### config.mk
export PLATFORM = asap7
export DESIGN_NAME = spike_time_encoder
export DESIGN_NICKNAME = d
export VERILOG_FILES = /design/src/rtl/spike_time_encoder.sv
export SDC_FILE = /design/constraint.sdc
export NUM_CORES = 1
export LEC_CHECK = 0
export ABC_AREA = 1
export BUFFER_PORTS_ARGS = -buffer_cell BUFx4_ASAP7_75t_R
export CAP_MARGIN = 20
export CELL_PAD_IN_SITES_DETAIL_PLACEMENT = 1
export CELL_PAD_IN_SITES_GLOBAL_PLACEMENT = 1
export CORE_ASPECT_RATIO = 1.1
export CORE_UTILIZATION = 46
export CORNER = WC
export DETAILED_ROUTE_END_ITERATION = 16
export PLACE_DENSITY = 0.85
export RECOVER_POWER = 50
export SKIP_LAST_GASP = 1
export SYNTH_ARGS = -nofsm -noshare
export SYNTH_HDL_FRONTEND = slang
export SYNTH_SLANG_ARGS = --single-unit
### constraint.sdc
# times in ps, capacitances in fF
create_clock -name aclk -period 570 [get_ports aclk]
set_input_delay 114 -clock aclk [delete_from_list [all_inputs] [get_ports aclk]]
set_output_delay 114 -clock aclk [all_outputs]
set_load 1 [all_outputs]
### src/rtl/spike_time_encoder.sv
// Temporal spike encoder: each accepted spike-time vector becomes one gamma cycle
// of PULSE_WIDTH-clock pulses. Optional feature macro: SPIKE_ENC_INVERT_EN (intensity coding).
module spike_time_encoder #(
    parameter int unsigned GAMMA_CYCLE_WIDTH = 16,
    parameter int unsigned PULSE_WIDTH       = 8,
    parameter int unsigned NUM_INPUTS        = 16,
    localparam int unsigned TIME_W           = $clog2(GAMMA_CYCLE_WIDTH)
) (
    input  logic                         aclk,
    input  logic                         rst_n,
    input  logic                         in_valid,
    output logic                         in_ready,
    input  logic [NUM_INPUTS*TIME_W-1:0] in_times,
    input  logic [NUM_INPUTS-1:0]        in_mask,
    output logic [NUM_INPUTS-1:0]        output_spikes,
    output logic                         gamma_start,
    output logic                         busy
);

    localparam int unsigned SUM_W   = TIME_W + 1;
    localparam int unsigned TIMES_W = NUM_INPUTS * TIME_W;
    localparam logic [TIME_W-1:0] LAST_CNT = TIME_W'(GAMMA_CYCLE_WIDTH - 1);

    typedef enum logic {
        IDLE = 1'b0,
        RUN  = 1'b1
    } state_t;

    state_t                  state_q, state_nxt;
    logic [TIME_W-1:0]       cnt_q, cnt_nxt;
    logic [TIMES_W-1:0]      times_q, times_nxt;
    logic [NUM_INPUTS-1:0]   mask_q, mask_nxt;
    logic [NUM_INPUTS-1:0]   spikes_nxt;
    logic                    gamma_start_nxt;
    logic                    busy_nxt;
    logic                    handshake;
    logic                    last_clk;

    // True when a line whose time field is 'field' is high at counter value 'c'.
    function automatic logic line_hot(input logic [TIME_W-1:0] field,
                                      input logic [TIME_W-1:0] c);
        logic [SUM_W-1:0] eff;
        logic             in_range;
`ifdef SPIKE_ENC_INVERT_EN
        in_range = (SUM_W'(field) <= SUM_W'(GAMMA_CYCLE_WIDTH - 1));
        eff      = SUM_W'(GAMMA_CYCLE_WIDTH - 1) - SUM_W'(field);
`else
        in_range = 1'b1;
        eff      = SUM_W'(field);
`endif
        // Counter never exceeds the last gamma clock, so pulses clip naturally.
        return in_range && (eff <= SUM_W'(c)) && (SUM_W'(c) < (eff + SUM_W'(PULSE_WIDTH)));
    endfunction

    assign last_clk  = (cnt_q == LAST_CNT);
    assign in_ready  = (state_q == IDLE) || ((state_q == RUN) && last_clk);
    assign handshake = in_valid && in_ready;

    // State register plus registered outputs.
    always_ff @(posedge aclk) begin
        if (!rst_n) begin
            state_q       <= IDLE;
            cnt_q         <= '0;
            times_q       <= '0;
            mask_q        <= '0;
            output_spikes <= '0;
            gamma_start   <= 1'b0;
            busy          <= 1'b0;
        end else begin
            state_q       <= state_nxt;
            cnt_q         <= cnt_nxt;
            times_q       <= times_nxt;
            mask_q        <= mask_nxt;
            output_spikes <= spikes_nxt;
            gamma_start   <= gamma_start_nxt;
            busy          <= busy_nxt;
        end
    end

    // Next-state logic; outputs are derived from next-state values so they line up after the register.
    always_comb begin
        state_nxt       = state_q;
        cnt_nxt         = cnt_q;
        times_nxt       = times_q;
        mask_nxt        = mask_q;
        spikes_nxt      = '0;
        gamma_start_nxt = 1'b0;

        case (state_q)
            IDLE: begin
                cnt_nxt = '0;
                if (handshake) begin
                    state_nxt       = RUN;
                    times_nxt       = in_times;
                    mask_nxt        = in_mask;
                    gamma_start_nxt = 1'b1;
                end
            end
            RUN: begin
                if (last_clk) begin
                    cnt_nxt = '0;
                    if (handshake) begin
                        times_nxt       = in_times;
                        mask_nxt        = in_mask;
                        gamma_start_nxt = 1'b1;
                    end else begin
                        state_nxt = IDLE;
                    end
                end else begin
                    cnt_nxt = cnt_q + TIME_W'(1);
                end
            end
            default: begin
                state_nxt = IDLE;
                cnt_nxt   = '0;
            end
        endcase

        busy_nxt = (state_nxt == RUN);

        for (int unsigned i = 0; i < NUM_INPUTS; i++) begin
            spikes_nxt[i] = (state_nxt == RUN) && mask_nxt[i] &&
                            line_hot(times_nxt[i*TIME_W +: TIME_W], cnt_nxt);
        end
    end

endmodule

==> flow_results.org, run 1 <==
** GRT
- Global routing used roughly 23% of the available M2 tracks.
- Global routing consumed, over all layers together, under 10% of the routing resources.
- Number of global-route vias before repair :: about 8600
- For this run, global-route usage on M4 was measured as ~1.7%.
- The first global-routing pass estimated 4142 um of wire.
- Global route overflow :: 0
- Pin count of the biggest net entering global routing :: 60
- The global routing stage identified its most utilized layer as M2.
- For this run, global-route usage on M3 was measured as 20.37%.

** Yosys
- Fraction of post-synthesis cell area in the top cell type by area :: between 20 and 30%
- The number of nets handed over by synthesis was 1137.
- Synth area leaders :: DFFHQNx1 (25%), OAI21x1 (15%), NOR2x1 (14%), NAND2x1 (11%), AOI21x1 (11%)
- Synthesis handed over a netlist of between 1000 and 1500 instances.
- Part of the Yosys area used for sequential elements :: between 20% and 30%
- Synthesized area per cell :: ~0.11 um2
- Count of different cell masters after synthesis :: 22
- Most frequently used cell type in the post-synthesis netlist :: NOR2x1
- Fraction of registers with async set/reset :: 0%
- Most area-hungry cell type in the Yosys netlist :: DFFHQNx1
- FF+latch count, synth :: 102
- Yosys warning count :: 1
- Among all flip-flop cells after synthesis, the most frequent one is DFFHQNx1.
- Ranked by instance count, the synthesized netlist is headed by NOR2x1 (194), NAND2x1 (152), OAI21x1 (151), INVx1 (119), AOI21x1 (114).
- The mapped netlist covers 118.4 um2.

** Worst setup path
- Data arrival time of the critical path :: approximately 430 ps
- Broken down by cell family, the worst path's largest delay share belongs to buffers and inverters.
- The worst setup path is of the flop to output port kind.
- Of all nets on the critical path, the largest fanout is 11.
- The signal on the critical path passes through INVx1, NAND2x1, OAI21x1, BUFx4f, BUFx4.
- Worst Setup Start Kind :: flop
- STA classifies the critical path endpoint as an output port.
- Slowest stage cell on the critical path :: DFFHQNx1
- On the worst path, the slowest cell contributes a delay of 106 ps.
- Crit path buffers/inverters :: 3
- The startpoint identified for the worst register-to-register timing path is cnt_q[0].
- Worst EP required :: around 460 ps
- CP Launch Point :: cnt_q[0]

** Die
- Standard-cell rows :: 62
- I/O pin count :: approximately 100
- Die Area :: about 330 um2
- Measured along the y axis, the die boundary spans around 19 um.
- Core Footprint :: around 250 um2
- Initial Utilization :: between 40% and 50%
- In this run the horizontal extent of the chip is between 15 and 20 um.

** Timing
- Derived from the worst setup path, the maximum achievable clock frequency is ~1800 MHz.
- Post-Route Setup TNS :: 0 ps
- Setup repair after global routing missed its margin :: false
- Worst-margin pin slew :: around 230 ps
- Final worst path period need :: ~540 ps
- The tightest hold path in the finished design has a slack of 68.45 ps.
- Endpoints failing hold :: 0
- The worst path uses 95.54% of the clock period.
- Final Skew :: 7.150 ps
- Final Max Tran Viols :: 0
- Measured against its own limit, the worst slew margin works out to a little over a quarter.
- Setup violations remaining at the end of the flow were counted as 0.

** Final layout
- The final layout contains 1214 nets.
- 0 antenna diodes ended up in the layout.
- The layout has ~1900 filler cells.
- Area occupied by multi-input gates :: slightly below 80 um2
- From synthesis to final layout, the design area changed by 11.55%.
- The sequential cells in the finished layout cover a total of a little under 30 um2.
- Final core utilization :: around half
- Cells with a size suffix above 1 make up 18.05% of the layout.

** Drt
- After detailed routing, the total wire length is 2583 um.
- Post-route DRC violation count :: 0
- For this run, the detailed router's first-pass iteration total came to 4.
- Dividing the detail-routed wire length by the instance count gives 2.050 um.
- Across all layers, the routed design uses a little under 9000 vias.
- Dividing the detail-routed via count by the number of cells gives 6.980.
- Antenna Violating Nets Remaining :: 0
- In this run, the number of DRC markers left after iteration 0 of detailed routing was 82.

** Clocking
- At the later pin of the worst-skew pair, clock insertion delay measures roughly 99 ps.
- In this run the deepest clock path goes through 2 buffers.
- TritonCTS built the clock tree.
- The cell sitting at the root of the clock tree is a BUFx4.
- Clock-pin slew was measured on the worst setup and hold paths at roughly 50 ps.
- The H-tree generated during clock tree synthesis spans 3 levels.
- The clock net in this run drives a total of 102 sinks.
- Number of buffers inserted during clock tree synthesis :: 9

** Run status
- The flow ran to the end, and the final reports show no timing, DRC or antenna violations.

** Hold path
- Min-delay src :: in_times[9]
- The tightest min-delay check is of the primary input to flop type.

** Placed design
- Number of input and output port buffers inserted :: 101
- The congestion estimate from routability-driven global placement came to approximately 0.54.
- Estimated wirelength of the detail-placed design :: approximately 1900 um

** Power and ir drop
- Summed over all cells, the static leakage comes to around 1500 nW.
- Power density over the cells :: about 3500 mW/mm2
- Across the VDD grid, the largest voltage drop is approximately 0.0014 V.

** Flow run
- Max-cap violations in this run came to 0.
routing by layer:
metal	vias up	wire length, um
M1	3523	-
M2	4850	1037
M3	354	1291
M4	68	186
M5	0	68
M6	0	0
M7	-	0
report_power, final:
part | leakage [nW] | total, mW | internal [mW] | switching [mW]
registers | 277 | 0.184 | 0.179 | 0.00467
logic | 1170 | 0.155 | 0.0619 | 0.0919
clock network | 41.6 | 0.117 | 0.0566 | 0.0606
total | 1490 | 0.456 | 0.298 | 0.157
cell families after synthesis:
| kind of cell | after synthesis | synth area share (%) |
|---|---|---|
| XOR/XNOR | 1 | 0.1355 |
| AND/OR/NAND/NOR | 447 | 35.42 |
| AO/OA/AOI/OAI | 319 | 30.39 |
| buffers and inverters | 185 | 8.929 |
| flip-flops | 102 | 25.12 |
state kept, by name, indices dropped and copies added, names as in the netlist:
signal and count:
mask_q 16, cnt_q 4, times_q 64, gamma_start 1
output_spikes 16, state_q 1
cells in the final DEF (no fill, tap or decap), types with 6 or more instances in the layout:
cell type,n
AND3x1,19
OAI21x1,151
AO21x1,30
BUFx2,14
NAND3x1,20
NOR3x1,18
INVx1,118
NAND2x1,152
NOR2x1,194
AOI21x1,114
OR3x1,13
DFFHQNx1,102
OA21x2,24
BUFx5,6
BUFx4,110
AND2x2,30
metrics by stage:
step,area [um2],power [mW],setup slack [ps],cells
final,132.1,0.4564,25.43,1260
after detailed placement,129.8,0.3464,30.73,1243
after global routing,132.1,0.4709,5.131,1260
after floorplan,118.4,0.3163,78.27,1054
after CTS,132.0,0.4577,6.328,1259
after global placement,129.8,0.3443,41.54,1243
tightest hold or removal path, cell delays in order:
cell     delay (ps)
BUFx4            34
NAND2x1          30
AOI21x1          18
what timing repair did:
action | in CTS | in global routing
endpoints found under the setup margin | 0 | 1
hold endpoints to repair | 0 | 0
gates resized for setup | 0 | 1
hold buffers | 0 | 0
setup buffers | 0 | 1
final cells by class:
| type | instances | area share [%] |
|---|---|---|
| multi-input combinational | 767 | 59.12 |
| sequential | 102 | 22.52 |
| timing repair buffer | 127 | 9.660 |
| inverter | 124 | 4.261 |
| tap | 124 | 2.738 |
| clock buffer | 13 | 1.535 |
| clock inverter | 3 | 0.1656 |
path summary, 6_finish.rpt:
kind | endpoint | slack [ps] | cells past startpoint
min reg2reg | times_q[41] | 99 | 3
min | times_q[9] | 68 | 3
max | in_ready | 25 | 5
max reg2reg | output_spikes[13] | 29 | 10
(Power assumes the default switching activity.)
==> run 2: changes to the inputs <==
--- a/config.mk
+++ b/config.mk
@@ -11,11 +11,13 @@
 export CELL_PAD_IN_SITES_DETAIL_PLACEMENT = 1
 export CELL_PAD_IN_SITES_GLOBAL_PLACEMENT = 1
 export CORE_ASPECT_RATIO = 1.1
-export CORE_UTILIZATION = 46
+export CORE_UTILIZATION = 42
 export CORNER = WC
 export DETAILED_ROUTE_END_ITERATION = 16
-export PLACE_DENSITY = 0.85
+export GPL_TIMING_DRIVEN = 0
+export PLACE_DENSITY = 0.82
 export RECOVER_POWER = 50
+export SKIP_CTS_REPAIR_TIMING = 1
 export SKIP_LAST_GASP = 1
 export SYNTH_ARGS = -nofsm -noshare
 export SYNTH_HDL_FRONTEND = slang
==> constraint.sdc (replaced) <==
# times in ps, capacitances in fF
create_clock -name aclk -period 453 [get_ports aclk]
set_input_delay 90.6 -clock aclk [delete_from_list [all_inputs] [get_ports aclk]]
set_output_delay 90.6 -clock aclk [all_outputs]
set_load 1 [all_outputs]
==> flow_results.org, run 2 (synthesis results as in run 1) <==
** Drt
- Average routed wire per standard cell :: 2.394 um (+17%)
- The total number of vias is 9567 (+8.8%).
- The remaining antenna violation count after routing was 0 (unchanged).
- The number of iterations in the first detailed-routing pass came to 4 (unchanged).
- The final routed DRC violation total came to 0 (unchanged).
- Vias per std cell :: 6.973 (-0.10%)
- Sum of routed wire length over all layers :: 3285 um (+27%)
- The DRC marker count from the first detailed-route iteration came to 118 (+44%).

** GRT
- All-layer global routing usage :: 10.47% (+0.73 points)
- The global-route wire length before repair is 4583 um (+11%).
- Pin count of the biggest net entering global routing :: 17 (-72%)
- Number of global-route vias before repair :: 8787 (+1.9%)
- Global route overflow :: 0 (unchanged)

** Clocking
- The TritonCTS buffer count was 9 (unchanged).
- Clock network latency to the later pin of the worst-skew pair :: 105 ps (+6 ps)
- Clock root cell :: BUFx4
- Level count of the clock H-tree :: 3 (unchanged)
- Num Clock Sinks :: 102 (unchanged)
- Clock tree from TritonCTS :: done
- Clock transition at the registers of the reported paths :: 53 ps (+2 ps)
- The maximum number of buffers from clock root to sink was 2 (unchanged).

** Die
- The number of top-level pins came to 102 (unchanged).
- The width of the chip came to 18.01 um (+4.1%).
- Die Area :: 353.1 um2 (+8.4%)
- Initial Utilization :: 43.01% (-3.4 points)
- Core Footprint :: 275.3 um2 (+8.0%)
- Standard-cell rows :: 64 (+3.2%)
- The floorplan die height came to 19.61 um (+4.2%).

** Timing
- The final number of max-transition violations is 0 (unchanged).
- Setup repair after global routing missed its margin :: true
- Tightest slew margin relative to the limit :: 56.17% (+29 points)
- The hold violation total from the final report was 0 (unchanged).
- Worst-margin pin slew :: 140.3 ps (-93.14 ps)
- Achievable frequency :: 2085 MHz
- Worst-case setup margin in the final layout :: -26.63 ps (-52.06 ps)
- Of the available clock period, the critical path in the final layout requires 105.9%.
- Finish-stage setup viols :: 17 (+17)
- Final Skew :: 10.87 ps (+3.716 ps)
- After layout, the minimum clock period comes to ~480 ps.

** Worst setup path
- Worst EP required :: 533 ps (+77 ps)
- The largest driver fanout on the critical path is 8 (-3).
- Data arrival time of the critical path :: 560 ps (+129 ps)
- CP Launch Point :: cnt_q[0]
- Slowest stage cell on the critical path :: DFFHQNx1
- Source of the worst register-to-register timing path :: cnt_q[0]
- Cell breakdown of the critical path :: NOR2x2, NAND2x1, AOI21x1, BUFx6f, BUFx12f, BUFx12f, NAND2x2, AOI21x1, NOR2x1, INVx1, NOR2x1, NAND2x1, AOI21x1
- The delay of the slowest cell on the worst path is 100 ps (-6 ps).
- Startpoint-to-endpoint class of the critical path :: flop to flop
- The number of cell instances on the worst register-to-register path came to 13 (+3).
- The worst setup path is launched from a flop.
- STA classifies the critical path endpoint as a flop.
- The cell that appears most often on the critical path is AOI21x1.

** Placed design
- The half-perimeter wire length of the detailed placement result is 2359 um (+23%).
- The number of placed instances with taps included was 1281 (+3.1%).
- Routability congestion estimate from global placement :: 0.5881 (+8.2%)
- The port buffer count is 99 (-2.0%).

** Final layout
- Largest register by flop count :: times_q
- Non-Filler Instances :: 1372 (+8.9%)
- Layout cell share with drive strength beyond 1 :: 29.26% (+11 points)
- The total number of nets in the final design was 1323 (+9.0%).
- Final antenna diode count :: 0 (unchanged)
- The top cell types in the final layout, fill and taps aside, are NOR2x1 (188), OAI21x1 (151), NAND2x1 (118).
- Largest regs :: times_q (64), mask_q (16), output_spikes (16)
- Largest register FFs :: 64 (unchanged)
- The library cell used most frequently in the layout, excluding fill and tap cells, is NOR2x1.
- Relative to the synthesized area, the layout overhead comes to 26.11%.
- Number of fillers in the final layout :: 2004 (+7.6%)

** Hold path
- The worst hold path begins at in_times[44].
- Number of cells on the worst hold path :: 3 (unchanged)
- The tightest min-delay check is of the primary input to flop type.

** Power and ir drop
- Int Pwr :: 0.3812 mW (+28%)
- Maximum vdd drop :: 0.001952 V (+40%)
- The power per cell area was 4006 mW/mm2 (+16%).
- Fraction of power consumed by sequential logic :: 38.7% (-1.6 points)
- Leakage power total :: 1895 nW (+27%)
- Switching part of the total :: 35.95% (+1.5 points)
- The overall power came to 0.5982 mW (+31%).
- The net switching component of the power came to 0.2150 mW (+37%).
- The relative contribution of combinational cells to total power is 38.7% (+4.7 points).
- The part of the total power dissipated in the clock network was 22.5% (-3.2 points).

** Run status
- Failing checks :: negative setup slack
- Status :: finished with violations

** Flow run
- The number of max-capacitance violations reported is 0 (unchanged).
run 2: cell count changes in the layout (fill, tap and decap cells not counted), sizes merged:
cell,before,now
BUF,140,248
run 2: layout make-up:
class                      instances  area [um2]  area share, %
clock buffer                      12       1.633          1.094
timing repair buffer             175       17.13          11.47
buffer                            61       9.069          6.074
sequential                       102       29.74          19.92
tap                              128       3.732          2.500
clock inverter                     3      0.2916         0.1953
multi-input combinational        767       82.01          54.93
inverter                         124       5.686          3.809
run 2: per-layer routing:
layer	routed length, um	vias up	GRT usage, %
M1	-	3732	-
M4	241	81	1.931
M3	1735	432	22.53
M2	1213	5322	23.85
M6	0	0	0
M5	95	0	2.101
M7	0	-	0
run 2: metrics by stage:
step	hold WS, ps	setup TNS, ps	setup slack (ps)	util, %	area (um2)
after detailed placement	98.25	-1081	-74.30	48.22	132.7
after global routing	24.08	-635.6	-42.47	54.24	149.3
after floorplan	95.36	-0.7010	-0.7010	-	118.9
after global placement	97.73	-1007	-70.23	48.22	132.7
after CTS	32.68	-1120	-116.5	48.91	134.6
final	29.15	-388.8	-26.63	54.24	149.3
run 2: power by group through the flow:
stage	clock, mW	sequential (mW)	combinational [mW]
6_report	0.135	0.232	0.232
5_1_grt	0.141	0.232	0.242
4_1_cts	0.135	0.232	0.202
3_5_place_dp	0	0.240	0.201
3_3_place_gp	0	0.240	0.199
2_1_floorplan	0	0.240	0.159
run 2: worst max-delay path: cells and delay by family (launching register included):
family	cells	cell delay [ps]
compound gates	3	64
simple gates	6	156
flops	1	100
buf+inv	4	130
run 2: worst paths after layout:
| path | endpoint | slack [ps] |
|---|---|---|
| setup / recovery | output_spikes[6] | -27 |
| setup reg to reg | output_spikes[6] | -27 |
| hold / removal | times_q[44] | 29 |
| hold reg to reg | mask_q[8] | 99 |
==> run 3: changes to the inputs <==
==> constraint.sdc (replaced) <==
# times in ps, capacitances in fF
create_clock -name aclk -period 453 [get_ports aclk]
set_input_delay 135.9 -clock aclk [delete_from_list [all_inputs] [get_ports aclk]]
set_output_delay 135.9 -clock aclk [all_outputs]
set_load 1 [all_outputs]
==> flow_results.org, run 3 (synthesis results as in run 1) <==
** GRT
- The overall overflow remaining after global route is 0 (unchanged).
- The maximum number of pins on one net before global-route repair was 19 (+2).
- The combined global-route utilization of all metal layers came to 10.63% (+0.16 points).
- The global-route wire length before repair was 4660 um (+1.7%).
- Number of global-route vias before repair :: 8951 (+1.9%)

** Timing
- Setup repair after global routing missed its margin :: true
- Endpoints failing hold :: 0 (unchanged)
- Tightest slew margin relative to the limit :: 57.91% (+1.7 points)
- Finish-stage setup viols :: 17 (unchanged)
- Worst-case setup margin in the final layout :: -41.82 ps (-15.18 ps)
- Final clock period utilization by the worst path :: 109.2% (+3.4 points)
- The final clock skew was 9.640 ps (-1.225 ps).
- Final worst path period need :: 494.8 ps (+15.18 ps)
- The final worst hold slack is 72.85 ps (+43.70 ps).
- Achievable frequency :: 2021 MHz (-3.1%)
- Final Max Tran Viols :: 0 (unchanged)
- The actual transition at the worst max-transition pin is 134.7 ps (-5.573 ps).

** Final layout
- Largest register by flop count :: times_q
- The number of flip-flops under the largest register name was 64 (unchanged).
- The library cell used most frequently in the layout, excluding fill and tap cells, is NOR2x1.
- The cell area after layout came to 148.1 um2 (-0.79%).
- The number of diodes came to 0 (unchanged).
- Largest regs :: times_q (64), mask_q (16), output_spikes (16)
- In the layout the commonest cells are NOR2x1 (180), OAI21x1 (151), NAND2x1 (124).
- The area growth from synthesis to layout is 25.11%.
- The proportion of layout cells with a drive suffix above 1 was 29.33% (+0.071 points).
- Number of fillers in the final layout :: 2003 (-0.050%)
- Final Net Count :: 1319 (-0.30%)

** Drt
- Length of the first detailed-routing pass in iterations :: 4 (unchanged)
- The final routed DRC violation total came to 0 (unchanged).
- Antenna Violating Nets Remaining :: 0 (unchanged)
- Vias after detailed routing :: 9552 (-0.16%)
- The final wirelength came to 3207 um (-2.4%).
- The detail-routed via count per cell was 6.977 (about the same).
- The routed wire length per instance came to 2.343 um (-2.2%).
- Number of DRC markers after the initial detailed-route iteration :: 111 (-5.9%)

** Clocking
- Clock network latency to the later pin of the worst-skew pair :: 104 ps (about the same)
- The root buffer cell chosen for the clock tree is BUFx4.
- Number of buffers inserted during clock tree synthesis :: 9 (unchanged)
- The clock slew at the register clock pins of the worst setup and hold paths was 52 ps (about the same).
- The number of clock sinks seen by CTS was 102 (unchanged).
- Level count of the clock H-tree :: 3 (unchanged)
- The maximum number of buffers from clock root to sink was 2 (unchanged).
- Clock tree from TritonCTS :: done

** Die
- Height of the chip :: 19.61 um (unchanged)
- The width of the chip is 18.01 um (unchanged).
- I/O pin count :: 102 (unchanged)
- The placeable core region came to 275.3 um2 (unchanged).
- The area of the die is 353.1 um2 (unchanged).
- The starting utilization of the core area is 43.01% (unchanged).
- The number of cell rows is 64 (unchanged).

** Worst setup path
- The data arrival time of the worst path came to 573 ps (+13 ps).
- Cell breakdown of the critical path :: NOR2x2, NAND2x1, AOI21x1, BUFx3, INVx4, BUFx2, NOR2x1, AO21x1, NOR2x1, OAI21x1, AOI21x1
- Worst EP required :: 531 ps (-3 ps)
- Slowest stage cell on the critical path :: DFFHQNx1
- Startpoint-to-endpoint class of the critical path :: flop to flop
- The delay of the slowest cell on the worst path was 110 ps (+10 ps).
- The largest driver fanout on the critical path is 10 (+2).
- Worst Setup Start Kind :: flop
- The worst setup path is captured at a flop.

** Placed design
- The final RePlAce weighted congestion is 0.5731 (-2.6%).
- The port buffer count is 99 (unchanged).
- Estimated wirelength of the detail-placed design :: 2386 um (+1.1%)
- Placed inst area :: 133.6 um2 (+0.66%)

** Hold path
- The worst hold path belongs to the class primary input to flop.

** Power and ir drop
- The leakage power of the design is 1834 nW (-3.2%).
- The overall power came to 0.6012 mW (+0.51%).
- Maximum vdd drop :: 0.001541 V (-21%)
- Power density over the cells :: 4059 mW/mm2 (+1.3%)

** Run status
- Status :: finished with violations
- The checks that failed: negative setup slack.

** Flow run
- The number of max-capacitance violations reported was 0 (unchanged).
-- run 3: critical path: cells and delay by family, from the launching register on --
family,cells,cell delay [ps]
flops,1,110
simple gates,4,125
buf+inv,3,113
compound gates,4,118
-- run 3: report_power, final --
group          internal [mW]  leakage [nW]  switching, mW
Sequential             0.226           277        0.00650
Clock                 0.0593          38.3         0.0826
Combinational         0.0954          1520          0.130
-- run 3: layout make-up --
type	count	area, um2	area share, %
repair buffers	172	16.18	10.93
plain buffers	60	8.413	5.680
multi-input cells	767	81.84	55.25
inverters	124	5.730	3.868
clock buffers	11	1.560	1.053
flip-flops and latches	102	29.74	20.08
well taps	128	3.732	2.520
clock inverters	5	0.9185	0.6201
-- run 3: worst paths after layout --
| kind | from | to | slack, ps | cells past startpoint |
|---|---|---|---|---|
| worst max-delay path | cnt_q[0] | output_spikes[14] | -42 | 11 |
| worst min-delay path | in_times[13] | times_q[13] | 73 | 3 |
| worst max register to register | cnt_q[0] | output_spikes[14] | -42 | 11 |
| worst min register to register | mask_q[11] | mask_q[11] | 99 | 2 |
-- run 3: layer usage --
metal  wire [um]  track usage [%]  vias to the layer above  share of wire, %
M6             0                0                        0                 0
M5            85            2.408                        0               2.7
M3          1645            22.57                      441                51
M4           251            1.664                       70               7.8
M2          1224            24.61                     5317                38
M7             0                0                        -                 0
M1             -                -                     3724                 -
-- run 3: stage by stage --
| stage | instances | worst slack [ps] | util, % | TNS (ps) |
|---|---|---|---|---|
| 2_1_floorplan | 1054 | -12.65 | - | -137.8 |
| 3_3_place_gp | 1281 | -68.24 | 48.53 | -1016 |
| 3_5_place_dp | 1281 | -69.66 | 48.53 | -1054 |
| 4_1_cts | 1297 | -166.0 | 49.43 | -1325 |
| 5_1_grt | 1369 | -56.71 | 53.81 | -898.1 |
| 6_report | 1369 | -41.82 | 53.81 | -648.1 |
